**config.mk**
```make
export PLATFORM = asap7
export DESIGN_NAME = mode_select
export DESIGN_NICKNAME = d
export VERILOG_FILES = /design/src/rtl/mode_select_pkg.sv /design/src/rtl/key_debounce.sv /design/src/rtl/mode_select.sv
export SDC_FILE = /design/constraint.sdc
export NUM_CORES = 1
export LEC_CHECK = 0
export ABC_CLOCK_PERIOD_IN_PS = 290
export BUFFER_PORTS_ARGS = -buffer_cell BUFx3_ASAP7_75t_R
export CAP_MARGIN = 20
export CORE_MARGIN = 2
export CORE_UTILIZATION = 35
export CORNER = TC
export DETAILED_ROUTE_END_ITERATION = 7
export SETUP_SLACK_MARGIN = 10.0
export SYNTH_ARGS = -nofsm -noshare
export SYNTH_HDL_FRONTEND = slang
export SYNTH_SLANG_ARGS = --single-unit
```
**constraint.sdc**
```tcl
# times in ps, capacitances in fF
create_clock -name MAX10_CLK1_50 -period 290 [get_ports MAX10_CLK1_50]
set_input_delay 14.5 -clock MAX10_CLK1_50 [delete_from_list [all_inputs] [get_ports MAX10_CLK1_50]]
set_output_delay 14.5 -clock MAX10_CLK1_50 [all_outputs]
set_load 1 [all_outputs]
```
**src/rtl/mode_select_pkg.sv**
```systemverilog
// Shared types for the push-button mode sequencer: mode codes used by the
// display multiplexer and the per-key debounce state encoding.
package mode_select_pkg;

  typedef logic [1:0] mode_t;

  typedef enum logic [1:0] {
    RELEASED     = 2'd0,
    PRESS_WAIT   = 2'd1,
    PRESSED      = 2'd2,
    RELEASE_WAIT = 2'd3
  } db_state_t;

  localparam mode_t MODE_0 = 2'd0;
  localparam mode_t MODE_1 = 2'd1;
  localparam mode_t MODE_2 = 2'd2;
  localparam mode_t MODE_3 = 2'd3;

  // Modulo-num_modes increment; num_modes is expected in 2..4.
  function automatic mode_t next_mode(input mode_t m, input int unsigned num_modes);
    if (m == mode_t'(num_modes - 1)) begin
      return MODE_0;
    end
    return m + 2'd1;
  endfunction

endpackage

```
**src/rtl/key_debounce.sv**
```systemverilog
// One active-low push button: 2-flop synchroniser, stability counter and
// press/release FSM. o_pressed is active-high and registered off the FSM state.
module key_debounce
  import mode_select_pkg::*;
#(
  parameter int DB_CYCLES = 500000
) (
  input  logic i_clk,
  input  logic i_rst_n,
  input  logic i_key_n,
  output logic o_pressed
);

  localparam int CNT_W = (DB_CYCLES > 1) ? $clog2(DB_CYCLES + 1) : 1;

  logic [1:0]       r_sync;
  logic             r_db;
  logic [CNT_W-1:0] r_cnt;
  db_state_t        r_state;
  logic             r_pressed;

  logic w_s;
  logic w_differ;
  logic w_expire;

  assign w_s      = r_sync[1];
  assign w_differ = (w_s != r_db);
  assign w_expire = w_differ && (r_cnt == CNT_W'(DB_CYCLES - 1));

  always_ff @(posedge i_clk or negedge i_rst_n) begin
    if (!i_rst_n) begin
      r_sync    <= 2'b11;
      r_db      <= 1'b1;
      r_cnt     <= '0;
      r_state   <= RELEASED;
      r_pressed <= 1'b0;
    end else begin
      r_sync <= {r_sync[0], i_key_n};

      if (!w_differ) begin
        r_cnt <= '0;
      end else if (w_expire) begin
        r_cnt <= '0;
        r_db  <= w_s;
      end else begin
        r_cnt <= r_cnt + CNT_W'(1);
      end

      // A revert before expiry returns to the settled state; the counter has
      // already been cleared by the equality path above.
      case (r_state)
        RELEASED:     if (!w_s) r_state <= PRESS_WAIT;
        PRESS_WAIT: begin
          if (w_s)           r_state <= RELEASED;
          else if (w_expire) r_state <= PRESSED;
        end
        PRESSED:      if (w_s) r_state <= RELEASE_WAIT;
        RELEASE_WAIT: begin
          if (!w_s)          r_state <= PRESSED;
          else if (w_expire) r_state <= RELEASED;
        end
        default:      r_state <= RELEASED;
      endcase

      r_pressed <= (r_state == PRESSED) || (r_state == RELEASE_WAIT);
    end
  end

  assign o_pressed = r_pressed;

endmodule

```
**src/rtl/mode_select.sv**
```systemverilog
// Debounced KEY front end and display-mode sequencer. KEY0 press advances the
// mode, KEY0 with KEY1 held clears it. Optional auto-repeat: MODE_SELECT_AUTOREPEAT_EN.
module mode_select
  import mode_select_pkg::*;
#(
  parameter int DB_CYCLES     = 500000,
  parameter int NUM_MODES     = 4,
  parameter int REPEAT_CYCLES = 25000000
) (
  input  logic       MAX10_CLK1_50,
  input  logic       rst_n,
  input  logic [1:0] KEY,
  output logic [1:0] mode,
  output logic       mode_change,
  output logic [1:0] key_pressed
);

  logic [1:0] w_key_pressed;
  logic       r_kp0_d;
  mode_t      r_mode;
  logic       r_mode_change;
  logic       w_press_evt;
  logic       w_repeat;
  logic       w_event;

  genvar gi;
  generate
    for (gi = 0; gi < 2; gi++) begin : g_key
      key_debounce #(
        .DB_CYCLES (DB_CYCLES)
      ) u_key_debounce (
        .i_clk     (MAX10_CLK1_50),
        .i_rst_n   (rst_n),
        .i_key_n   (KEY[gi]),
        .o_pressed (w_key_pressed[gi])
      );
    end
  endgenerate

  assign w_press_evt = w_key_pressed[0] && !r_kp0_d;

`ifdef MODE_SELECT_AUTOREPEAT_EN
  localparam int RPT_W = (REPEAT_CYCLES > 1) ? $clog2(REPEAT_CYCLES + 1) : 1;

  logic [RPT_W-1:0] r_rpt_cnt;

  // Timer restarts at acceptance so repeats land REPEAT_CYCLES apart from it.
  assign w_repeat = w_key_pressed[0] && r_kp0_d &&
                    (r_rpt_cnt == RPT_W'(REPEAT_CYCLES - 1));

  always_ff @(posedge MAX10_CLK1_50 or negedge rst_n) begin
    if (!rst_n) begin
      r_rpt_cnt <= '0;
    end else if (!w_key_pressed[0] || w_press_evt || w_repeat) begin
      r_rpt_cnt <= '0;
    end else begin
      r_rpt_cnt <= r_rpt_cnt + RPT_W'(1);
    end
  end
`else
  logic w_unused_repeat;
  assign w_unused_repeat = (REPEAT_CYCLES > 0);
  assign w_repeat        = 1'b0;
`endif

  assign w_event = w_press_evt || w_repeat;

  always_ff @(posedge MAX10_CLK1_50 or negedge rst_n) begin
    if (!rst_n) begin
      r_kp0_d       <= 1'b0;
      r_mode        <= MODE_0;
      r_mode_change <= 1'b0;
    end else begin
      r_kp0_d       <= w_key_pressed[0];
      r_mode_change <= w_event;
      if (w_event) begin
        r_mode <= w_key_pressed[1] ? MODE_0 : next_mode(r_mode, NUM_MODES);
      end
    end
  end

  assign mode        = r_mode;
  assign mode_change = r_mode_change;
  assign key_pressed = w_key_pressed;

endmodule

```
==> impl_metrics.tcl, run 1 <==
set metrics [dict create \
    detail-route-antenna-nets 0 \
    yosysWarnings 1 \
    synth_area_leader_cell "DFFASRHQNx1" \
    r2r_end "g_key[0].u_key_debounce.r_cnt[17]" \
    routed_wl_um 681 \
    htree_levels 2 \
    endpoint_kind "flip-flop" \
    ys_ff_latch 54 \
    total_leakage_power_nw 33.6 \
    grt_use_total_pct 3.86 \
    ys.flop_type "DFFASRHQNx1" \
    firstDrtPassIters 3 \
    path_cells "OR5x1, OR5x1, OA21x2, BUFx3, AND3x1" \
    cts.sinks 54 \
    critical_path_class "flip-flop to flip-flop" \
    drc_errors 0 \
    start_util_pct 36.3 \
    drtIter0Drc 66 \
    max_slew_margin_pct 34.3 \
    worstPathRequired_ps 347 \
    ir_worst_vdd_uv 2750 \
    critPathMostFrequentCell "OR5x1" \
    utilization_pct 43.6 \
    row_count 39 \
    synth_top_cells_by_count "DFFASRHQNx1, INVx1, AND3x1" \
    power_per_cell_area_mw_per_mm2 5620 \
    path_clk_slew_ps 33 \
    synth.distinct_cells 27 \
    port_buffers 8 \
    avgViaCountPerCell 6.27 \
    fin_worst_skew_ps 5.59 \
    synthArstFlopShare_pct 100 \
    cp_max_fo 7 \
    setup_viol 0 \
    max_freq_mhz 3630 \
    min_period_ps 275 \
    max_cap_viol_count 0 \
    synth_top_area_share_pct 49.9 \
    report.final.slew_viol_count 0 \
    cts_buffers 5 \
    io_pins 9 \
    hold_viol_final 0 \
    power_mw 0.277 \
    hp-class "input port to async pin" \
    ys_seq_area_share_pct 49.9 \
    postPlaceCellArea_um2 46.9 \
    crit_slowest_cell "OR5x1" \
    dpl.hpwl_um 489 \
    place_congestion 0.543 \
    detail_route.wl_per_cell_um 1.55 \
    cts_tree "done" \
    setup_tns_ps 0 \
    num_vias 2754 \
    drive_gt1_share_pct 25.8 \
    die_w_um 14.8 \
    grt-ovfl-total 0 \
    rrSetupSlack_ps 15 \
    cp.arrival_ps 333 \
    n_antenna_cell 0 \
    clock-root-buffer "BUFx4" \
    critPathMaxStageDelay_ps 69 \
    r2r_start "g_key[0].u_key_debounce.r_cnt[0]" \
    synth_area_um2 41.1 \
    grt_pass1_wl_mm 1.17 \
    core_area_um2 113 \
    final_cell_area_um2 49.3 \
    post_synth_inst_count 269 \
    rsz0062_at_grt "yes" \
    clock_latency_ps 62 \
    rr_worst_depth 5 \
    synthTopCellsByArea "DFFASRHQNx1, AND3x1, NAND2x1" \
    synth_area_per_cell_um2 0.153 \
    critPathLaunch "g_key[0].u_key_debounce.r_cnt[0]" \
    fp.dieArea_um2 220 \
    worstMarginPinSlew_ps 210 \
    cts_max_path_buffers 2 \
    area_growth_pct 20.1 \
    timing.final.crit_share_pct 94.9 \
    nets 364 \
    grt_pass1_vias 2466 \
    grt_max_degree 49 \
    die-height_um 14.8 \
    crit_path_start_kind "flip-flop" \
    crit_end "g_key[0].u_key_debounce.r_cnt[17]" \
    outcome "finished clean" \
    yosysMostFrequentCell "DFFASRHQNx1" \
]
stage by stage:
stage | hold slack (ps) | instances | setup WS, ps
floorplan | -12.2 | 322 | 24.3
CTS | 14.2 | 435 | 12.3
global placement | 18.7 | 413 | 11.2
global route | 14.5 | 439 | 9.32
detailed placement | 18.7 | 413 | 8.02
finish | 15.2 | 439 | 14.8
cell type report:
class | count | area, um^2
fillers | 552 | 63.8
flip-flops and latches | 54 | 20.5
multi-input cells | 167 | 18.0
repair buffers | 45 | 3.75
tie cells | 54 | 2.36
well taps | 78 | 2.27
inverters | 33 | 1.44
clock buffers | 5 | 0.510
clock inverters | 3 | 0.496
how the worst min path moves through the flow:
| stage | cells past startpoint | slack [ps] | endpoint | startpoint |
|---|---|---|---|---|
| after floorplan | 0 | -12 | g_key[0].u_key_debounce.r_db | rst_n |
| after global placement | 1 | 19 | g_key[0].u_key_debounce.r_sync[0] | KEY[0] |
| after detailed placement | 1 | 19 | g_key[0].u_key_debounce.r_sync[0] | KEY[0] |
| after CTS | 5 | 14 | g_key[1].u_key_debounce.r_sync[0] | rst_n |
| after global routing | 5 | 14 | g_key[1].u_key_debounce.r_sync[0] | KEY[1] |
| final | 5 | 15 | g_key[0].u_key_debounce.r_sync[1] | rst_n |
state kept, by name (all words and copies together), names as in the netlist:
register                        cells
g_key.u_key_debounce.o_pressed      2
r_kp0_d                             1
g_key.u_key_debounce.r_db           2
g_key.u_key_debounce.r_state        4
mode_change                         1
mode                                2
g_key.u_key_debounce.r_sync         4
g_key.u_key_debounce.r_cnt         38
repair_timing:
action                                 in CTS  in global routing
hold buffers                               13                  0
gates resized for setup                     0                  1
pin swaps                                   1                  1
endpoints found under the hold margin      50                  0
gates cloned                                0                  0
setup buffers                               1                  4
setup endpoints to repair                   6                 10
logic make-up after synthesis:
kind of cell           Yosys count  share of synthesized area (%)
buffers and inverters           47                           6.21
flip-flops                      54                           49.9
AO/OA/AOI/OAI                   36                           11.8
XOR/XNOR                         8                           3.13
AND/OR/NAND/NOR                123                           28.9
other                            1                          0.107
cell usage in the layout (no fill, tap or decap), types with 2 or more instances in the layout:
cell type,netlist,layout
DFFASRHQNx1,54,54
TIEHIx1,1,54
INVx1,33,33
BUFx3,1,32
AND3x1,27,27
NAND2x1,21,21
OR3x1,18,18
OR4x1,16,16
OAI21x1,13,13
BUFx2,12,13
OR5x1,11,10
AND2x2,7,7
XOR2x2,6,6
NOR3x1,6,6
AO31x2,6,6
OA21x2,6,6
OR2x2,6,6
NOR2x1,5,5
BUFx4,0,5
OA211x2,4,4
AO21x1,3,3
AOI21x1,3,3
AND4x1,3,3
XNOR2x2,2,2
AND5x1,2,2
power by group:
group,switching [mW],total (mW),internal (mW)
Clock,0.0770,0.115,0.0379
Sequential,0.00237,0.133,0.130
Combinational,0.0177,0.0295,0.0118
per-layer routing:
| metal | up-vias | global-route usage [%] | routed length, um | part of all wire [%] |
|---|---|---|---|---|
| M7 | - | 0 | 0 | 0 |
| M6 | 0 | 0 | 0 | 0 |
| M5 | 0 | 1.16 | 14 | 2.1 |
| M4 | 8 | 0.838 | 50 | 7.3 |
| M3 | 113 | 7.21 | 325 | 48 |
| M2 | 1572 | 9.61 | 292 | 43 |
| M1 | 1061 | - | - | - |
critical path, delay by kind of cell, from the launching register on:
family                 cells  cell delay [ps]
buffers and inverters      1               23
AND/OR/NAND/NOR            3              149
AO/OA/AOI/OAI              1               31
flip-flops                 1               67
Power figures use the tool's default switching activity.
==> inputs of run 2 (changes only) <==
- ABC_CLOCK_PERIOD_IN_PS: 290 -> 340
- CORE_UTILIZATION: 35 -> 51
- PLACE_DENSITY: unset -> 0.7
- clock period: 290 -> 340 ps (I/O delays scaled with it)
==> run 2 against run 1 <==
  * Wire length down 7.0%
  * Total power is 17% lower
  * Non-clock buffer count decreased by 24
  * Combinational power shrank 31%
  * Global-route usage up 0.87 points
  * Utilization increased by 17 points
==> impl_metrics.tcl, run 2 (synthesis results as in run 1) <==
set metrics [dict create \
    grt_pass1_wl_mm 1.08 \
    hp-class "input port to flip-flop" \
    rsz0062_at_grt "no" \
    reg_top3 "g_key.u_key_debounce.r_cnt: 38 flops, g_key.u_key_debounce.r_state: 4 flops, g_key.u_key_debounce.r_sync: 4 flops" \
    path_clk_slew_ps 44 \
    avgViaCountPerCell 6.53 \
    num-fill-cells 434 \
    die-height_um 13.0 \
    cts-resized-gates 0 \
    max_slew_margin_pct 64.0 \
    hold_viol_final 0 \
    grt_pass1_vias 2392 \
    cts_buffers 5 \
    utilization_pct 60.6 \
    cts.sinks 54 \
    cp_max_fo 10 \
    crit_slowest_cell "DFFASRHQNx1" \
    critical_path_class "flip-flop to flip-flop" \
    core_area_um2 77.0 \
    r2r_start "g_key[0].u_key_debounce.r_cnt[1]" \
    start_util_pct 53.3 \
    critical-path-top-delay-family "simple AND/OR/NAND/NOR gates" \
    detail-route-antenna-nets 0 \
    timing.final.crit_share_pct 84.4 \
    ctsHoldBuffers 11 \
    rr_worst_depth 5 \
    port_buffers 8 \
    cts_max_path_buffers 2 \
    r2r_end "g_key[0].u_key_debounce.r_cnt[14]" \
    row_count 32 \
    largest_register_ffs 38 \
    intPower_mw 0.158 \
    dr_wl_m3_um 291 \
    die_w_um 13.0 \
    htree_levels 2 \
    final_cell_mix "DFFASRHQNx1, TIEHIx1, INVx1, AND3x1, NAND2x1" \
    largest-register "g_key.u_key_debounce.r_cnt" \
    dr_wl_m4_um 49 \
    wl_m2_um 284 \
    cts_tree "done" \
    switching_power_mw 0.0712 \
    switching_share_pct 31.1 \
    report.final.slew_viol_count 0 \
    min_to "g_key[0].u_key_debounce.r_sync[0]" \
    routed_wl_um 633 \
    setup_tns_ps 0 \
    power_mw 0.229 \
    cp.arrival_ps 327 \
    ir_worst_vdd_uv 2190 \
    worstMarginPinSlew_ps 115 \
    setup_viol 0 \
    dpl.hpwl_um 455 \
    n_antenna_cell 0 \
    max_cap_viol_count 0 \
    fin_worst_skew_ps 6.81 \
    grt-ovfl-total 0 \
    multi_input_area_um2 18.0 \
    detail_route.wl_per_cell_um 1.58 \
    total_leakage_power_nw 29.3 \
    endpoint_kind "flip-flop" \
    power_frac_clock_pct 41.4 \
    path_cells "OR5x1, BUFx3, OR3x1, OAI21x1, OA211x2" \
    io_pins 9 \
    grt_use_total_pct 4.73 \
    clock-root-buffer "BUFx2" \
    drc_errors 0 \
    place_congestion 0.595 \
    power_per_cell_area_mw_per_mm2 4920 \
    final_cell_area_um2 46.6 \
    worstPathRequired_ps 380 \
    num_vias 2618 \
    area_growth_pct 13.6 \
    combPwrFrac_pct 8.9 \
    critPathMaxStageDelay_ps 80 \
    min_period_ps 287 \
    clock_latency_ps 59 \
    post_cts.repair.setup_buffers 0 \
    p_seq_share_pct 49.7 \
    crit_path_start_kind "flip-flop" \
    max_freq_mhz 3480 \
    fp.dieArea_um2 168 \
    drtIter0Drc 85 \
    worst-path-buf-inv 1 \
    postPlaceCellArea_um2 45.0 \
    nets 340 \
    rrSetupSlack_ps 53 \
    drive_gt1_share_pct 20.2 \
    min-delay-start "KEY[0]" \
    whs_path_depth 4 \
    register_area_um2 20.5 \
    grt_max_degree 36 \
    outcome "finished clean" \
    firstDrtPassIters 3 \
]
-- run 2: cell count changes in the layout (fill, tap and decap cells not counted), sizes merged --
cell,previous run,this run
CKINVDC,1,0
INV,35,33
BUF,50,29
-- run 2: cell type report --
| cell class | instances | area share [%] |
|---|---|---|
| Multi-Input combinational cell | 167 | 38.6 |
| Sequential cell | 54 | 43.9 |
| Clock buffer | 8 | 1.75 |
| Tie cell | 54 | 5.07 |
| Timing Repair Buffer | 21 | 3.60 |
| Tap cell | 64 | 4.00 |
| Inverter | 33 | 3.10 |
-- run 2: metrics by stage --
| stage | hold slack, ps | cells | worst slack, ps |
|---|---|---|---|
| after floorplan | -9.67 | 322 | 74.3 |
| after global placement | 21.2 | 382 | 69.0 |
| after detailed placement | 21.1 | 382 | 61.5 |
| after CTS | 2.02 | 401 | 53.1 |
| after global routing | 0.748 | 401 | 42.2 |
| final | 3.04 | 401 | 53.0 |
-- run 2: power groups by stage --
| stage | logic, mW | registers [mW] | clock network, mW |
|---|---|---|---|
| floorplan | 0.0131 | 0.118 | 0 |
| global placement | 0.0180 | 0.118 | 0 |
| detailed placement | 0.0180 | 0.118 | 0 |
| CTS | 0.0203 | 0.114 | 0.0964 |
| global route | 0.0219 | 0.114 | 0.101 |
| finish | 0.0205 | 0.114 | 0.0949 |
-- run 2: tightest hold or removal path: cells and delay by family --
kind / cells / cell delay (ps)
buffers and inverters: 4 / 65
-- run 2: worst max-delay path by stage --
stage	from	end	slack [ps]	depth (start not counted)
final	g_key[0].u_key_debounce.r_cnt[1]	g_key[0].u_key_debounce.r_cnt[14]	53	5
after global routing	g_key[0].u_key_debounce.r_cnt[1]	g_key[0].u_key_debounce.r_cnt[14]	42	5
after CTS	g_key[0].u_key_debounce.r_cnt[1]	g_key[0].u_key_debounce.r_cnt[14]	53	5
after detailed placement	g_key[0].u_key_debounce.r_cnt[1]	g_key[0].u_key_debounce.r_cnt[14]	61	5
after global placement	g_key[0].u_key_debounce.r_cnt[1]	g_key[0].u_key_debounce.r_db	69	5
after floorplan	g_key[1].u_key_debounce.r_cnt[0]	g_key[1].u_key_debounce.r_cnt[12]	74	5
-- run 2: routing by layer --
layer | vias to the layer above | share of wire, % | track usage, %
M5 | 0 | 1.3 | 0.975
M3 | 110 | 46 | 8.73
M4 | 6 | 7.7 | 1.38
M7 | - | 0 | 0
M2 | 1489 | 45 | 12.1
M1 | 1013 | - | -
M6 | 0 | 0 | 0
==> inputs of run 3 (changes only) <==
- ABC_CLOCK_PERIOD_IN_PS: 340 -> 290
- clock period: 340 -> 290 ps (I/O delays scaled with it)
==> run 3 against run 2 <==
  * Flip-flop and latch count unchanged
  * First-iteration DRC count increased by 26%
  * Critical path depth decreased by 1
  * Cell area increased by 4.3%
  * Clock skew decreased by 0.10 ps
  * Sequential share of layout area decreased by 1.8 points
  * Critical path type unchanged
  * Global-route usage increased by 0.23 points
  * Total power increased by 19%
==> impl_metrics.tcl, run 3 (synthesis results as in run 1) <==
set metrics [dict create \
    outcome "finished clean" \
    cts_max_path_buffers 2 \
    grt_max_degree 49 \
    max_slew_margin_pct 34.9 \
    path_cells "OR5x2, OR5x1, OA21x2, OA211x2" \
    port_buffers 8 \
    critPathMaxStageDelay_ps 75 \
    reg_top3 "g_key.u_key_debounce.r_cnt: 38 flops, g_key.u_key_debounce.r_state: 4 flops, g_key.u_key_debounce.r_sync: 4 flops" \
    die-height_um 13.0 \
    cts_tree "done" \
    die_w_um 13.0 \
    worstPathRequired_ps 346 \
    setup_tns_ps 0 \
    r2r_end "g_key[0].u_key_debounce.r_cnt[13]" \
    fin_worst_skew_ps 6.71 \
    critical_path_class "flip-flop to flip-flop" \
    grt_use_total_pct 4.96 \
    max_freq_mhz 3640 \
    clock_latency_ps 59 \
    worstMarginPinSlew_ps 208 \
    endpoint_kind "flip-flop" \
    detail-route-antenna-nets 0 \
    dr_wl_m4_um 56 \
    total_leakage_power_nw 33.4 \
    fp.dieArea_um2 168 \
    largest-register "g_key.u_key_debounce.r_cnt" \
    num-fill-cells 393 \
    row_count 32 \
    drive_gt1_share_pct 25.1 \
    cp_max_fo 7 \
    grt_pass1_vias 2459 \
    firstDrtPassIters 5 \
    cp.arrival_ps 330 \
    dpl.hpwl_um 476 \
    drtIter0Drc 107 \
    setup_viol 0 \
    crit_slowest_cell "DFFASRHQNx1" \
    routed_wl_um 684 \
    wl_m2_um 276 \
    htree_levels 2 \
    final_cell_mix "DFFASRHQNx1, TIEHIx1, INVx1, BUFx3, AND3x1" \
    hold_ws_ps 11.9 \
    grt_pass1_wl_mm 1.12 \
    rr_worst_depth 4 \
    grt-ovfl-total 0 \
    clock-root-buffer "BUFx2" \
    path_clk_slew_ps 46 \
    min_period_ps 275 \
    ir_worst_vdd_uv 2330 \
    report.final.slew_viol_count 0 \
    hp-class "input port to async pin" \
    crit_path_start_kind "flip-flop" \
    drc_errors 0 \
    nets 363 \
    largest_register_ffs 38 \
    utilization_pct 63.1 \
    place_congestion 0.581 \
    cts.sinks 54 \
    num_vias 2783 \
    postPlaceCellArea_um2 46.7 \
    avgViaCountPerCell 6.58 \
    n_antenna_cell 0 \
    io_pins 9 \
    r2r_start "g_key[0].u_key_debounce.r_cnt[1]" \
    dr_wl_m3_um 342 \
    critical-path-top-delay-family "simple AND/OR/NAND/NOR gates" \
    rsz0062_at_grt "no" \
    max_cap_viol_count 0 \
    rrSetupSlack_ps 15 \
    hold_viol_final 0 \
    core_area_um2 77.0 \
    timing.final.crit_share_pct 94.7 \
    final_cell_area_um2 48.6 \
    power_per_cell_area_mw_per_mm2 5620 \
    detail_route.wl_per_cell_um 1.62 \
    area_growth_pct 18.4 \
    start_util_pct 53.3 \
    worst-path-buf-inv 0 \
    cts_buffers 5 \
]
==> run 3: cell count changes in the layout (fill, tap and decap cells not counted), sizes merged <==
cell,before,now
BUF,29,50
OR5,11,12
==> run 3: final cells by class <==
class | count | area, um^2 | share of cell area [%]
timing repair buffer | 43 | 3.57 | 7.35
inverter | 33 | 1.44 | 2.97
clock buffer | 7 | 0.773 | 1.59
sequential | 54 | 20.5 | 42.1
tap | 64 | 1.87 | 3.84
tie | 54 | 2.36 | 4.86
multi-input combinational | 168 | 18.1 | 37.3
==> run 3: stage by stage <==
stage	setup slack, ps	power (mW)	std cells
detailed placement	15.0	0.162	401
CTS	12.2	0.273	421
global placement	17.2	0.162	401
global route	9.95	0.281	423
floorplan	24.3	0.154	322
finish	15.4	0.273	423
==> run 3: routing by layer <==
| layer | vias up | part of all wire [%] | GRT usage [%] |
|---|---|---|---|
| M1 | 1062 | - | - |
| M2 | 1577 | 40 | 11.7 |
| M3 | 136 | 50 | 10.1 |
| M4 | 8 | 8.2 | 1.38 |
| M5 | 0 | 1.2 | 0.926 |
| M6 | 0 | 0 | 0 |
| M7 | - | 0 | 0 |
==> run 3: what timing repair did <==
| action | 4_1_cts | 5_1_grt |
|---|---|---|
| setup buffers | 0 | 1 |
| hold buffers | 13 | 0 |
| setup endpoints to repair | 2 | 2 |
| cloned | 0 | 1 |
| gates resized for setup | 1 | 0 |
| pin swaps | 0 | 1 |
| hold endpoints to repair | 50 | 0 |
==> run 3: worst max-delay path by stage <==
stage                                          start                            endpoint  slack (ps)  cells past startpoint
finish              g_key[0].u_key_debounce.r_cnt[1]   g_key[0].u_key_debounce.r_cnt[13]          15                      4
CTS                 g_key[0].u_key_debounce.r_cnt[1]   g_key[0].u_key_debounce.r_cnt[13]          12                      4
global route        g_key[0].u_key_debounce.r_cnt[1]   g_key[0].u_key_debounce.r_cnt[13]          10                      4
floorplan           g_key[1].u_key_debounce.r_cnt[0]   g_key[1].u_key_debounce.r_cnt[12]          24                      5
detailed placement  g_key[0].u_key_debounce.r_cnt[2]  g_key[0].u_key_debounce.r_state[1]          15                      5
global placement    g_key[0].u_key_debounce.r_cnt[4]  g_key[0].u_key_debounce.r_state[1]          17                      5
==> run 3: power breakdown <==
| group | internal (mW) | leakage (nW) | total, mW | switching, mW |
|---|---|---|---|---|
| clock network | 0.0466 | 0.955 | 0.112 | 0.0657 |
| logic | 0.0110 | 24.6 | 0.0287 | 0.0176 |
| registers | 0.130 | 7.90 | 0.132 | 0.00262 |
| total | 0.187 | 33.4 | 0.273 | 0.0860 |
==> run 3: worst reg2reg max path, stage delays in order, from the launching register on <==
cell         delay, ps
DFFASRHQNx1         75
OR5x2               69
OR5x1               52
OA21x2              35
OA211x2             42
